**config.mk**
```make
export PLATFORM = asap7
export DESIGN_NAME = param_seq_divider_flat
export DESIGN_NICKNAME = d
export VERILOG_FILES = /design/src/rtl/param_seq_divider_if.sv /design/src/rtl/param_seq_divider.sv /design/src/flat_wrapper.sv
export SDC_FILE = /design/constraint.sdc
export NUM_CORES = 1
export LEC_CHECK = 0
export BUFFER_PORTS_ARGS = -buffer_cell BUFx2_ASAP7_75t_R
export CAP_MARGIN = 10
export CORE_ASPECT_RATIO = 1.25
export CORE_MARGIN = 1.2
export CORE_UTILIZATION = 45
export CORNER = TC
export CTS_BUF_LIST = BUFx8_ASAP7_75t_R
export CTS_CLUSTER_SIZE = 10
export DETAILED_ROUTE_END_ITERATION = 10
export PLACE_DENSITY = 0.64
export SETUP_SLACK_MARGIN = 5.0
export SLEW_MARGIN = 40
export SYNTH_ARGS = -nofsm -noshare
export SYNTH_HDL_FRONTEND = slang
export SYNTH_SLANG_ARGS = --single-unit
```
**constraint.sdc**
```tcl
# times in ps, capacitances in fF
create_clock -name clock -period 1100 [get_ports clock]
set_clock_uncertainty 5 [all_clocks]
set_input_delay 0 -clock clock [delete_from_list [all_inputs] [get_ports clock]]
set_output_delay 0 -clock clock [all_outputs]
set_load 2 [all_outputs]
```
**src/rtl/param_seq_divider_if.sv**
```systemverilog
//==============================================================================
// Module  : param_seq_divider_if
// Brief   : Request/response bundle between the ALU sequencer and the divider.
// Revision: 1.0
//==============================================================================
`default_nettype none

interface param_seq_divider_if #(
    parameter int DIVIDEND_W = 32,
    parameter int DIVISOR_W  = 16
);
    logic                  start;
    logic                  is_signed;
    logic [DIVIDEND_W-1:0] inDividend;
    logic [DIVISOR_W-1:0]  inDivisor;
    logic                  busy;
    logic                  done;
    logic [DIVIDEND_W-1:0] Quotient;
    logic [DIVISOR_W-1:0]  Remainder;
    logic                  div_by_zero;
    logic                  overflow;

    modport master (
        output start, is_signed, inDividend, inDivisor,
        input  busy, done, Quotient, Remainder, div_by_zero, overflow
    );

    modport slave (
        input  start, is_signed, inDividend, inDivisor,
        output busy, done, Quotient, Remainder, div_by_zero, overflow
    );
endinterface

`default_nettype wire

```
**src/rtl/param_seq_divider.sv**
```systemverilog
//==============================================================================
// Module  : param_seq_divider
// Brief   : Multi-cycle restoring divider, one quotient bit per clock, with
//           optional truncating signed mode and zero/overflow flags.
// Revision: 1.0
//==============================================================================
`default_nettype none

module param_seq_divider #(
    parameter int DIVIDEND_W = 32,
    parameter int DIVISOR_W  = 16,
    parameter int SIGNED_EN  = 1
) (
    input  wire logic             clock,
    input  wire logic             reset_n,
    param_seq_divider_if.slave    bus
);

    localparam int                 c_CNT_W     = $clog2(DIVIDEND_W) + 1;
    localparam logic [c_CNT_W-1:0] c_LAST_ITER = c_CNT_W'(DIVIDEND_W - 1);

    typedef enum logic [1:0] {
        S_IDLE = 2'd0,
        S_RUN  = 2'd1,
        S_FIX  = 2'd2
    } state_t;

    state_t                r_state;
    state_t                w_next;
    logic                  w_accept;

    logic [DIVIDEND_W-1:0] r_work;
    logic [DIVISOR_W-1:0]  r_dvs_mag;
    logic [DIVISOR_W:0]    r_prem;
    logic [c_CNT_W-1:0]    r_count;
    logic                  r_neg_q;
    logic                  r_neg_r;
    logic                  r_dbz_pend;
    logic                  r_ovf_pend;

    logic                  r_done;
    logic                  r_div_by_zero;
    logic                  r_overflow;
    logic [DIVIDEND_W-1:0] r_quot;
    logic [DIVISOR_W-1:0]  r_rem;

    logic                  w_signed;
    logic                  w_dvd_neg;
    logic                  w_dvs_neg;
    logic                  w_dvs_zero;
    logic                  w_ovf;
    logic [DIVIDEND_W-1:0] w_dvd_mag;
    logic [DIVISOR_W-1:0]  w_dvs_mag;
    logic [DIVISOR_W+1:0]  w_shift;
    logic [DIVISOR_W+1:0]  w_diff;
    logic                  w_fits;
    logic [DIVIDEND_W-1:0] w_quot_fix;
    logic [DIVISOR_W-1:0]  w_rem_mag;
    logic [DIVISOR_W-1:0]  w_rem_fix;

    generate
        if (SIGNED_EN != 0) begin : g_signed
            assign w_signed = bus.is_signed;
        end else begin : g_unsigned
            assign w_signed = 1'b0;
        end
    endgenerate

    // Operand conditioning at the accepting edge
    assign w_dvd_neg  = w_signed & bus.inDividend[DIVIDEND_W-1];
    assign w_dvs_neg  = w_signed & bus.inDivisor[DIVISOR_W-1];
    assign w_dvd_mag  = w_dvd_neg ? -bus.inDividend : bus.inDividend;
    assign w_dvs_mag  = w_dvs_neg ? -bus.inDivisor  : bus.inDivisor;
    assign w_dvs_zero = ~|bus.inDivisor;
    assign w_ovf      = w_signed & (bus.inDividend == {1'b1, {(DIVIDEND_W-1){1'b0}}})
                                 & (&bus.inDivisor);

    // Restoring step: the extra top bit of the difference is its sign
    assign w_shift = {r_prem, r_work[DIVIDEND_W-1]};
    assign w_diff  = w_shift - {2'b00, r_dvs_mag};
    assign w_fits  = ~w_diff[DIVISOR_W+1];

    assign w_rem_mag  = r_prem[DIVISOR_W-1:0];
    assign w_quot_fix = r_neg_q ? -r_work    : r_work;
    assign w_rem_fix  = r_neg_r ? -w_rem_mag : w_rem_mag;

    always_ff @(posedge clock) begin
        if (!reset_n) begin
            r_state <= S_IDLE;
        end else begin
            r_state <= w_next;
        end
    end

    always_comb begin
        w_next   = r_state;
        w_accept = 1'b0;
        case (r_state)
            S_IDLE: begin
                if (bus.start) begin
                    w_accept = 1'b1;
                    w_next   = w_dvs_zero ? S_FIX : S_RUN;
                end
            end
            S_RUN: begin
                if (r_count == c_LAST_ITER) begin
                    w_next = S_FIX;
                end
            end
            S_FIX: begin
                w_next = S_IDLE;
            end
            default: begin
                w_next = S_IDLE;
            end
        endcase
    end

    always_ff @(posedge clock) begin
        if (!reset_n) begin
            r_work        <= '0;
            r_dvs_mag     <= '0;
            r_prem        <= '0;
            r_count       <= '0;
            r_neg_q       <= 1'b0;
            r_neg_r       <= 1'b0;
            r_dbz_pend    <= 1'b0;
            r_ovf_pend    <= 1'b0;
            r_done        <= 1'b0;
            r_div_by_zero <= 1'b0;
            r_overflow    <= 1'b0;
            r_quot        <= '0;
            r_rem         <= '0;
        end else begin
            r_done <= 1'b0;
            if (w_accept) begin
                r_count       <= '0;
                r_prem        <= '0;
                r_dvs_mag     <= w_dvs_mag;
                r_dbz_pend    <= w_dvs_zero;
                r_ovf_pend    <= w_ovf;
                r_div_by_zero <= 1'b0;
                r_overflow    <= 1'b0;
                // A zero divisor keeps the raw dividend so FIX can return it unmodified
                if (w_dvs_zero) begin
                    r_work  <= bus.inDividend;
                    r_neg_q <= 1'b0;
                    r_neg_r <= 1'b0;
                end else begin
                    r_work  <= w_dvd_mag;
                    r_neg_q <= w_dvd_neg ^ w_dvs_neg;
                    r_neg_r <= w_dvd_neg;
                end
            end else if (r_state == S_RUN) begin
                r_count <= r_count + c_CNT_W'(1);
                r_prem  <= w_fits ? w_diff[DIVISOR_W:0] : w_shift[DIVISOR_W:0];
                r_work  <= {r_work[DIVIDEND_W-2:0], w_fits};
            end else if (r_state == S_FIX) begin
                r_done        <= 1'b1;
                r_div_by_zero <= r_dbz_pend;
                r_overflow    <= r_ovf_pend;
                if (r_dbz_pend) begin
                    r_quot <= '1;
                    r_rem  <= r_work[DIVISOR_W-1:0];
                end else begin
                    r_quot <= w_quot_fix;
                    r_rem  <= w_rem_fix;
                end
            end
        end
    end

    assign bus.busy        = (r_state != S_IDLE);
    assign bus.done        = r_done;
    assign bus.Quotient    = r_quot;
    assign bus.Remainder   = r_rem;
    assign bus.div_by_zero = r_div_by_zero;
    assign bus.overflow    = r_overflow;

endmodule

`default_nettype wire

```
**src/flat_wrapper.sv**
```systemverilog
// flat-port wrapper written by rule: the top's interface ports become plain ports
module param_seq_divider_flat 
#(
    parameter int DIVIDEND_W = 32,
    parameter int DIVISOR_W  = 16,
    parameter int SIGNED_EN  = 1
)
  (clock, reset_n, bus_start, bus_is_signed, bus_inDividend, bus_inDivisor, bus_busy, bus_done, bus_Quotient, bus_Remainder, bus_div_by_zero, bus_overflow);
  param_seq_divider_if #(.DIVIDEND_W(DIVIDEND_W), .DIVISOR_W(DIVISOR_W)) bus_i ();
  input  wire logic clock;
  input  wire logic reset_n;
  input wire logic [$bits(bus_i.start)-1:0] bus_start;
  input wire logic [$bits(bus_i.is_signed)-1:0] bus_is_signed;
  input wire logic [$bits(bus_i.inDividend)-1:0] bus_inDividend;
  input wire logic [$bits(bus_i.inDivisor)-1:0] bus_inDivisor;
  output wire logic [$bits(bus_i.busy)-1:0] bus_busy;
  output wire logic [$bits(bus_i.done)-1:0] bus_done;
  output wire logic [$bits(bus_i.Quotient)-1:0] bus_Quotient;
  output wire logic [$bits(bus_i.Remainder)-1:0] bus_Remainder;
  output wire logic [$bits(bus_i.div_by_zero)-1:0] bus_div_by_zero;
  output wire logic [$bits(bus_i.overflow)-1:0] bus_overflow;
  assign bus_i.start = bus_start;
  assign bus_i.is_signed = bus_is_signed;
  assign bus_i.inDividend = bus_inDividend;
  assign bus_i.inDivisor = bus_inDivisor;
  assign bus_busy = bus_i.busy;
  assign bus_done = bus_i.done;
  assign bus_Quotient = bus_i.Quotient;
  assign bus_Remainder = bus_i.Remainder;
  assign bus_div_by_zero = bus_i.div_by_zero;
  assign bus_overflow = bus_i.overflow;
  param_seq_divider #(.DIVIDEND_W(DIVIDEND_W), .DIVISOR_W(DIVISOR_W), .SIGNED_EN(SIGNED_EN)) u_core (.clock(clock), .reset_n(reset_n), .bus(bus_i));
endmodule
```
==> impl_metrics.json, run 1 <==
{
  "status": "completed",
  "synthTopCellsByArea": "DFFHQNx1, XNOR2x2, OA21x2, OA211x2, AO21x1",
  "hold_class": "in -> reg",
  "min_to": "u_core.r_work[29]",
  "core_um2": 281,
  "grt_start_max_net_pins": 65,
  "ys_warn_count": 1,
  "dieHeight_um": 21.3,
  "ys_ff_latch": 128,
  "via_count": 9600,
  "period_share": 0.451,
  "p_leak_nw": 135,
  "worstSetupEndpointType": "register",
  "worst_pin_slew_ps": 180,
  "crit_family": "simple AND/OR/NAND/NOR gates",
  "wl_m3_um": 1570,
  "rr_endpoint": "u_core.bus.Quotient[31]",
  "register_area_um2": 37.3,
  "cts-buffers-inserted": 17,
  "cts.clk_slew.worst_paths_ps": 15,
  "synth.cell_area_um2": 129,
  "seq_area_frac_synth": 0.289,
  "cpMaxStageDelayCell": "DFFHQNx1",
  "rsz0062_at_grt": "no",
  "dr.pass1.iters": 4,
  "die_x_um": 17.5,
  "drc": 0,
  "async_reset_ff_frac": 0,
  "multi_input_area_um2": 82.6,
  "min_from": "bus_inDividend[29]",
  "avgSynthCellArea_um2": 0.128,
  "htreeDepth": 4,
  "antenna_cells": 0,
  "cp.arrival_ps": 550,
  "ys_types": 38,
  "rrSetupSlack_ps": 603,
  "cts_setup_buffers": 0,
  "final_hold_viol_count": 0,
  "critPathLaunchType": "register",
  "finalNetCount": 1211,
  "rows": 69,
  "layout-drive-gt1-share": 0.493,
  "cp.required_ps": 1153,
  "worstPathCellList": "AND5x1 -> AND5x1 -> AND5x1 -> AND3x1 -> AND5x1 -> AO21x1 -> XNOR2x2 -> OR3x1 -> OA211x2",
  "cts-root-buf": "BUFx8",
  "grt_usage": 0.0941,
  "drt-total-wl_um": 2910,
  "slew_viol_final": 0,
  "max_cap_violations": 0,
  "hold_depth": 4,
  "wl_m2_um": 1100,
  "relSlewSlack": 0.438,
  "die-area_um2": 374,
  "worstPathBufferInverterCount": 0,
  "vias_per_cell": 7.33,
  "fill_cells": 1487,
  "clk_latency_ps": 65,
  "r2r-start": "u_core.r_work[0]",
  "dr_wl_m4_um": 188,
  "cp_max_fo": 9,
  "grt_pass1_vias": 8907,
  "cts_tree": "done",
  "reg2regPathDepth": 9,
  "yosysTopAreaCell": "DFFHQNx1",
  "dp_hpwl_um": 2100,
  "start_util": 0.460,
  "ant_nets": 0,
  "timing.fmax_mhz": 2010,
  "crit_path_max_incr_delay_ps": 82,
  "pwr_density_cell_nw_per_um2": 2990,
  "synthFlopType": "DFFHQNx1",
  "io_pins": 104,
  "peakVddDrop_mv": 0.958,
  "wire_per_inst_um": 2.23,
  "clkSinkCount": 128,
  "synth_top_area_frac": 0.289,
  "clock_path_buffers": 2,
  "final-setup-viol-count": 0,
  "syn_inst": 1011,
  "tns_ps": 0,
  "cts_resized": 0,
  "fin_ws_ps": 603,
  "pre_cts_ws_ps": 610,
  "holdBufCountCts": 80,
  "critPathKind": "reg -> reg",
  "areaGrowthSynthToFinish_pct": 13.8,
  "whs_ps": 2.59,
  "synth_nets": 1064,
  "portBuffers": 103,
  "gp_congestion": 0.571,
  "grt_overflow": 0,
  "drtIter0Drc": 205,
  "fin_crit_ps": 497,
  "crit_top_cell": "AND5x1",
  "grt_pass1_wl_um": 4530
}
-- synth_stat cells (all sizes together) (6+ instances only) --
| master | n |
|---|---|
| AND5 | 7 |
| OR3 | 48 |
| OA222 | 20 |
| NAND2 | 41 |
| OR4 | 10 |
| XOR2 | 25 |
| OAI21 | 15 |
| AOI21 | 10 |
| AO32 | 6 |
| NOR2 | 54 |
| AO21 | 67 |
| AOI211 | 7 |
| OR2 | 19 |
| AND3 | 45 |
| XNOR2 | 91 |
| BUF | 65 |
| AND4 | 9 |
| INV | 95 |
| AND2 | 47 |
| AO22 | 19 |
| OA21 | 94 |
| OAI22 | 11 |
| OA211 | 51 |
| DFFHQN | 128 |
-- kinds of logic after synthesis --
kind of cell               synth area share
AOI/OAI and AO/OA                     0.291
and+or+nand+nor                       0.198
buffers and inverters                0.0702
DFF                                   0.289
xor gates and xnor gates              0.146
adders and majority gates           0.00463
-- sequential cells by signal, indices dropped and copies added (netlist names), 2 cells and up --
register,count
u_core.bus.Quotient,32
u_core.bus.Remainder,16
u_core.r_count,6
u_core.r_dvs_mag,16
u_core.r_prem,17
u_core.r_state,2
u_core.r_work,32
-- report_power, final --
part           internal, mW  leakage (nW)  total, mW  switching [mW]
Clock                0.0618          5.38      0.117          0.0550
Combinational        0.0857           101      0.156          0.0701
Sequential            0.152          28.4      0.167          0.0142
Total                 0.300           135      0.439           0.139
-- metal layers --
layer | GRT usage | share of wire
M3 | 0.210 | 0.54
M5 | 0.0193 | 0.020
M4 | 0.0227 | 0.065
M6 | 0 | 0
M7 | 0 | 0
M2 | 0.200 | 0.38
-- through the flow --
| stage | std cells | utilization | power, mW | area, µm² |
|---|---|---|---|---|
| after CTS | 1304 | 0.520 | 0.439 | 146 |
| final | 1309 | 0.523 | 0.439 | 147 |
| after global placement | 1192 | 0.485 | 0.320 | 136 |
| after global routing | 1309 | 0.523 | 0.453 | 147 |
| after detailed placement | 1192 | 0.485 | 0.321 | 136 |
| after floorplan | 1011 | - | 0.303 | 129 |
-- how the worst max path moves through the flow --
stage / start / slack [ps] / end / cells after the start
detailed placement: u_core.r_work[0] / 610 / u_core.bus.Quotient[31] / 9
floorplan: u_core.r_work[1] / 640 / u_core.bus.Quotient[31] / 10
finish: u_core.r_work[0] / 603 / u_core.bus.Quotient[31] / 9
global route: u_core.r_work[1] / 587 / u_core.bus.Quotient[31] / 9
CTS: u_core.r_work[1] / 605 / u_core.bus.Quotient[31] / 9
global placement: u_core.r_work[1] / 613 / u_core.bus.Quotient[31] / 9
-- layout by cell type (no fill, tap or decap), types with 2 or more instances in the layout --
cell type / n
OA31x2: 5
OR5x1: 4
DFFHQNx1: 128
AO22x2: 8
XNOR2x2: 75
OA222x2: 20
AND4x1: 9
OAI22x1: 11
BUFx6f: 2
INVx2: 6
AOI21x1: 10
AND2x2: 47
BUFx2: 184
AND3x1: 45
XOR2x2: 24
OA21x2: 94
AO32x1: 6
INVx1: 96
AO31x2: 3
OA211x2: 51
OAI21x1: 15
AO22x1: 11
AO221x1: 5
AOI211x1: 7
AO211x2: 4
MAJx2: 3
BUFx8: 19
OR4x1: 10
INVx3: 3
INVx4: 3
NAND2x1: 41
XNOR2x1: 16
OR3x1: 48
OR2x2: 19
AND5x1: 7
AO21x1: 67
BUFx3: 5
NOR2x1: 54
-- worst min-delay path: cells and delay by family --
family | cells | cell delay, ps
compound gates | 1 | 20
buf+inv | 2 | 37
xor+xnor | 1 | 28
-- area by class of cell --
cell class / count / area share
Clock inverter: 13 / 0.00586
Multi-Input combinational cell: 723 / 0.563
Timing Repair Buffer: 193 / 0.0985
Tap cell: 138 / 0.0274
Clock buffer: 19 / 0.0226
Sequential cell: 128 / 0.254
Inverter: 95 / 0.0284
Power figures use the tool's default switching activity.
==> run 2: changes to the inputs <==
==> constraint.sdc (replaced) <==
# times in ps, capacitances in fF
create_clock -name clock -period 510 [get_ports clock]
set_clock_uncertainty 5 [all_clocks]
set_input_delay 0 -clock clock [delete_from_list [all_inputs] [get_ports clock]]
set_output_delay 0 -clock clock [all_outputs]
set_load 2 [all_outputs]
==> impl_metrics.json, run 2 (synthesized netlist as in run 1, its figures left out) <==
{
  "cts.clk_slew.worst_paths_ps": 15,
  "start_util": 0.460,
  "place_area_um2": 138,
  "worstSetupEndpointType": "register",
  "dr_wl_m4_um": 187,
  "grt_start_max_net_pins": 66,
  "tns_ps": 0,
  "swShare": 0.311,
  "drt-total-wl_um": 2890,
  "dieHeight_um": 21.3,
  "cts-root-buf": "BUFx8",
  "dp_hpwl_um": 2150,
  "grt_overflow": 0,
  "finalInstanceArea_um2": 149,
  "wl_m3_um": 1540,
  "core_um2": 281,
  "drc": 0,
  "peakVddDrop_mv": 2.11,
  "p_leak_nw": 138,
  "relSlewSlack": 0.440,
  "layout.cells.non_filler": 1326,
  "status": "completed",
  "fin_crit_ps": 458,
  "die-area_um2": 374,
  "cts_tree": "done",
  "grt_usage": 0.0936,
  "ant_nets": 0,
  "clkSinkCount": 128,
  "pre_cts_ws_ps": 55.3,
  "share_seq_of_total_power": 0.374,
  "cp.required_ps": 561,
  "r2r-start": "u_core.r_work[4]",
  "cp.arrival_ps": 508,
  "dr.pass1.iters": 4,
  "worst_pin_slew_ps": 179,
  "critPathLaunchType": "register",
  "grt_pass1_wl_um": 4520,
  "clock_path_buffers": 2,
  "final_common_cell": "BUFx2",
  "final_hold_viol_count": 0,
  "multi_input_area_um2": 82.6,
  "dp_cells": 1210,
  "max_cap_violations": 0,
  "clk_latency_ps": 64,
  "rsz0062_at_grt": "no",
  "via_count": 9718,
  "drtIter0Drc": 145,
  "cts_resized": 0,
  "timing.fmax_mhz": 2190,
  "layout-drive-gt1-share": 0.497,
  "rows": 69,
  "min_from": "bus_inDividend[23]",
  "slew_viol_final": 0,
  "period_share": 0.897,
  "fill_cells": 1519,
  "register_area_um2": 37.3,
  "cp-startpoint": "u_core.r_work[4]",
  "wire_per_inst_um": 2.18,
  "grt_pass1_vias": 8913,
  "hold_class": "in -> reg",
  "die_x_um": 17.5,
  "critPathKind": "reg -> reg",
  "portBuffers": 103,
  "switchingPower_mw": 0.296,
  "htreeDepth": 4,
  "final_cell_mix": "BUFx2, DFFHQNx1, INVx1, OA21x2, XNOR2x2",
  "areaGrowthSynthToFinish_pct": 15.1,
  "combPwrFrac": 0.363,
  "gp_congestion": 0.567,
  "fin_ws_ps": 52.4,
  "wl_m2_um": 1110,
  "p_int_mw": 0.656,
  "antenna_cells": 0,
  "vias_per_cell": 7.33,
  "cp_max_fo": 5,
  "clockPowerShare": 0.264,
  "io_pins": 104,
  "finalNetCount": 1228,
  "pwr_density_cell_nw_per_um2": 6410,
  "cts-buffers-inserted": 17,
  "final-setup-viol-count": 0,
  "p_total_mw": 0.952
}
==> run 2: cell count changes in the layout (fill, tap and decap cells not counted), moves of 2 or more <==
cell,before,now
BUFx12,0,2
BUFx3,5,20
BUFx6f,2,4
INVx1,96,100
INVx4,3,0
==> run 2: area by class of cell <==
cell class,instances,share of cell area
tap,138,0.0271
timing repair buffer,210,0.109
clock inverter,12,0.00432
inverter,95,0.0281
sequential,128,0.251
clock buffer,20,0.0236
multi-input combinational,723,0.556
==> run 2: timing repair <==
action	in CTS	in global routing
endpoints found under the hold margin	49	0
setup buffers	0	0
hold buffers	80	0
endpoints found under the setup margin	0	0
==> run 2: critical path: stages, from the launching register on <==
cell and delay, ps:
DFFHQNx1 65, AND5x1 57, AND5x1 53, AND5x1 48
AND3x1 38, AND5x1 58, AO21x1 26, XNOR2x2 35
OR3x1 28, OA211x2 35
==> run 2: worst paths after layout <==
| path | end | slack (ps) | depth (start not counted) |
|---|---|---|---|
| max reg2reg | u_core.bus.Quotient[31] | 52 | 9 |
| min | u_core.r_work[23] | 3 | 4 |
| max | u_core.bus.Quotient[31] | 52 | 9 |
| min reg2reg | u_core.bus.Remainder[0] | 53 | 1 |
==> run 2: through the flow <==
| step | util | hold slack, ps |
|---|---|---|
| 3_3_place_gp | 0.490 | 32.7 |
| 5_1_grt | 0.529 | 1.91 |
| 6_report | 0.529 | 2.85 |
| 3_5_place_dp | 0.491 | 33.3 |
| 4_1_cts | 0.526 | 0.190 |
| 2_1_floorplan | - | 5.43 |
==> run 2: power groups by stage <==
stage,sequential (mW),combinational [mW],clock [mW]
after floorplan,0.357,0.296,0
after global placement,0.365,0.331,0
after detailed placement,0.365,0.333,0
after CTS,0.356,0.344,0.253
after global routing,0.357,0.360,0.261
final,0.356,0.345,0.251
==> run 2: metal layers <==
metal / share of wire / GRT usage
M4: 0.065 / 0.0220
M6: 0 / 0
M2: 0.38 / 0.201
M3: 0.53 / 0.208
M7: 0 / 0
M5: 0.022 / 0.0202
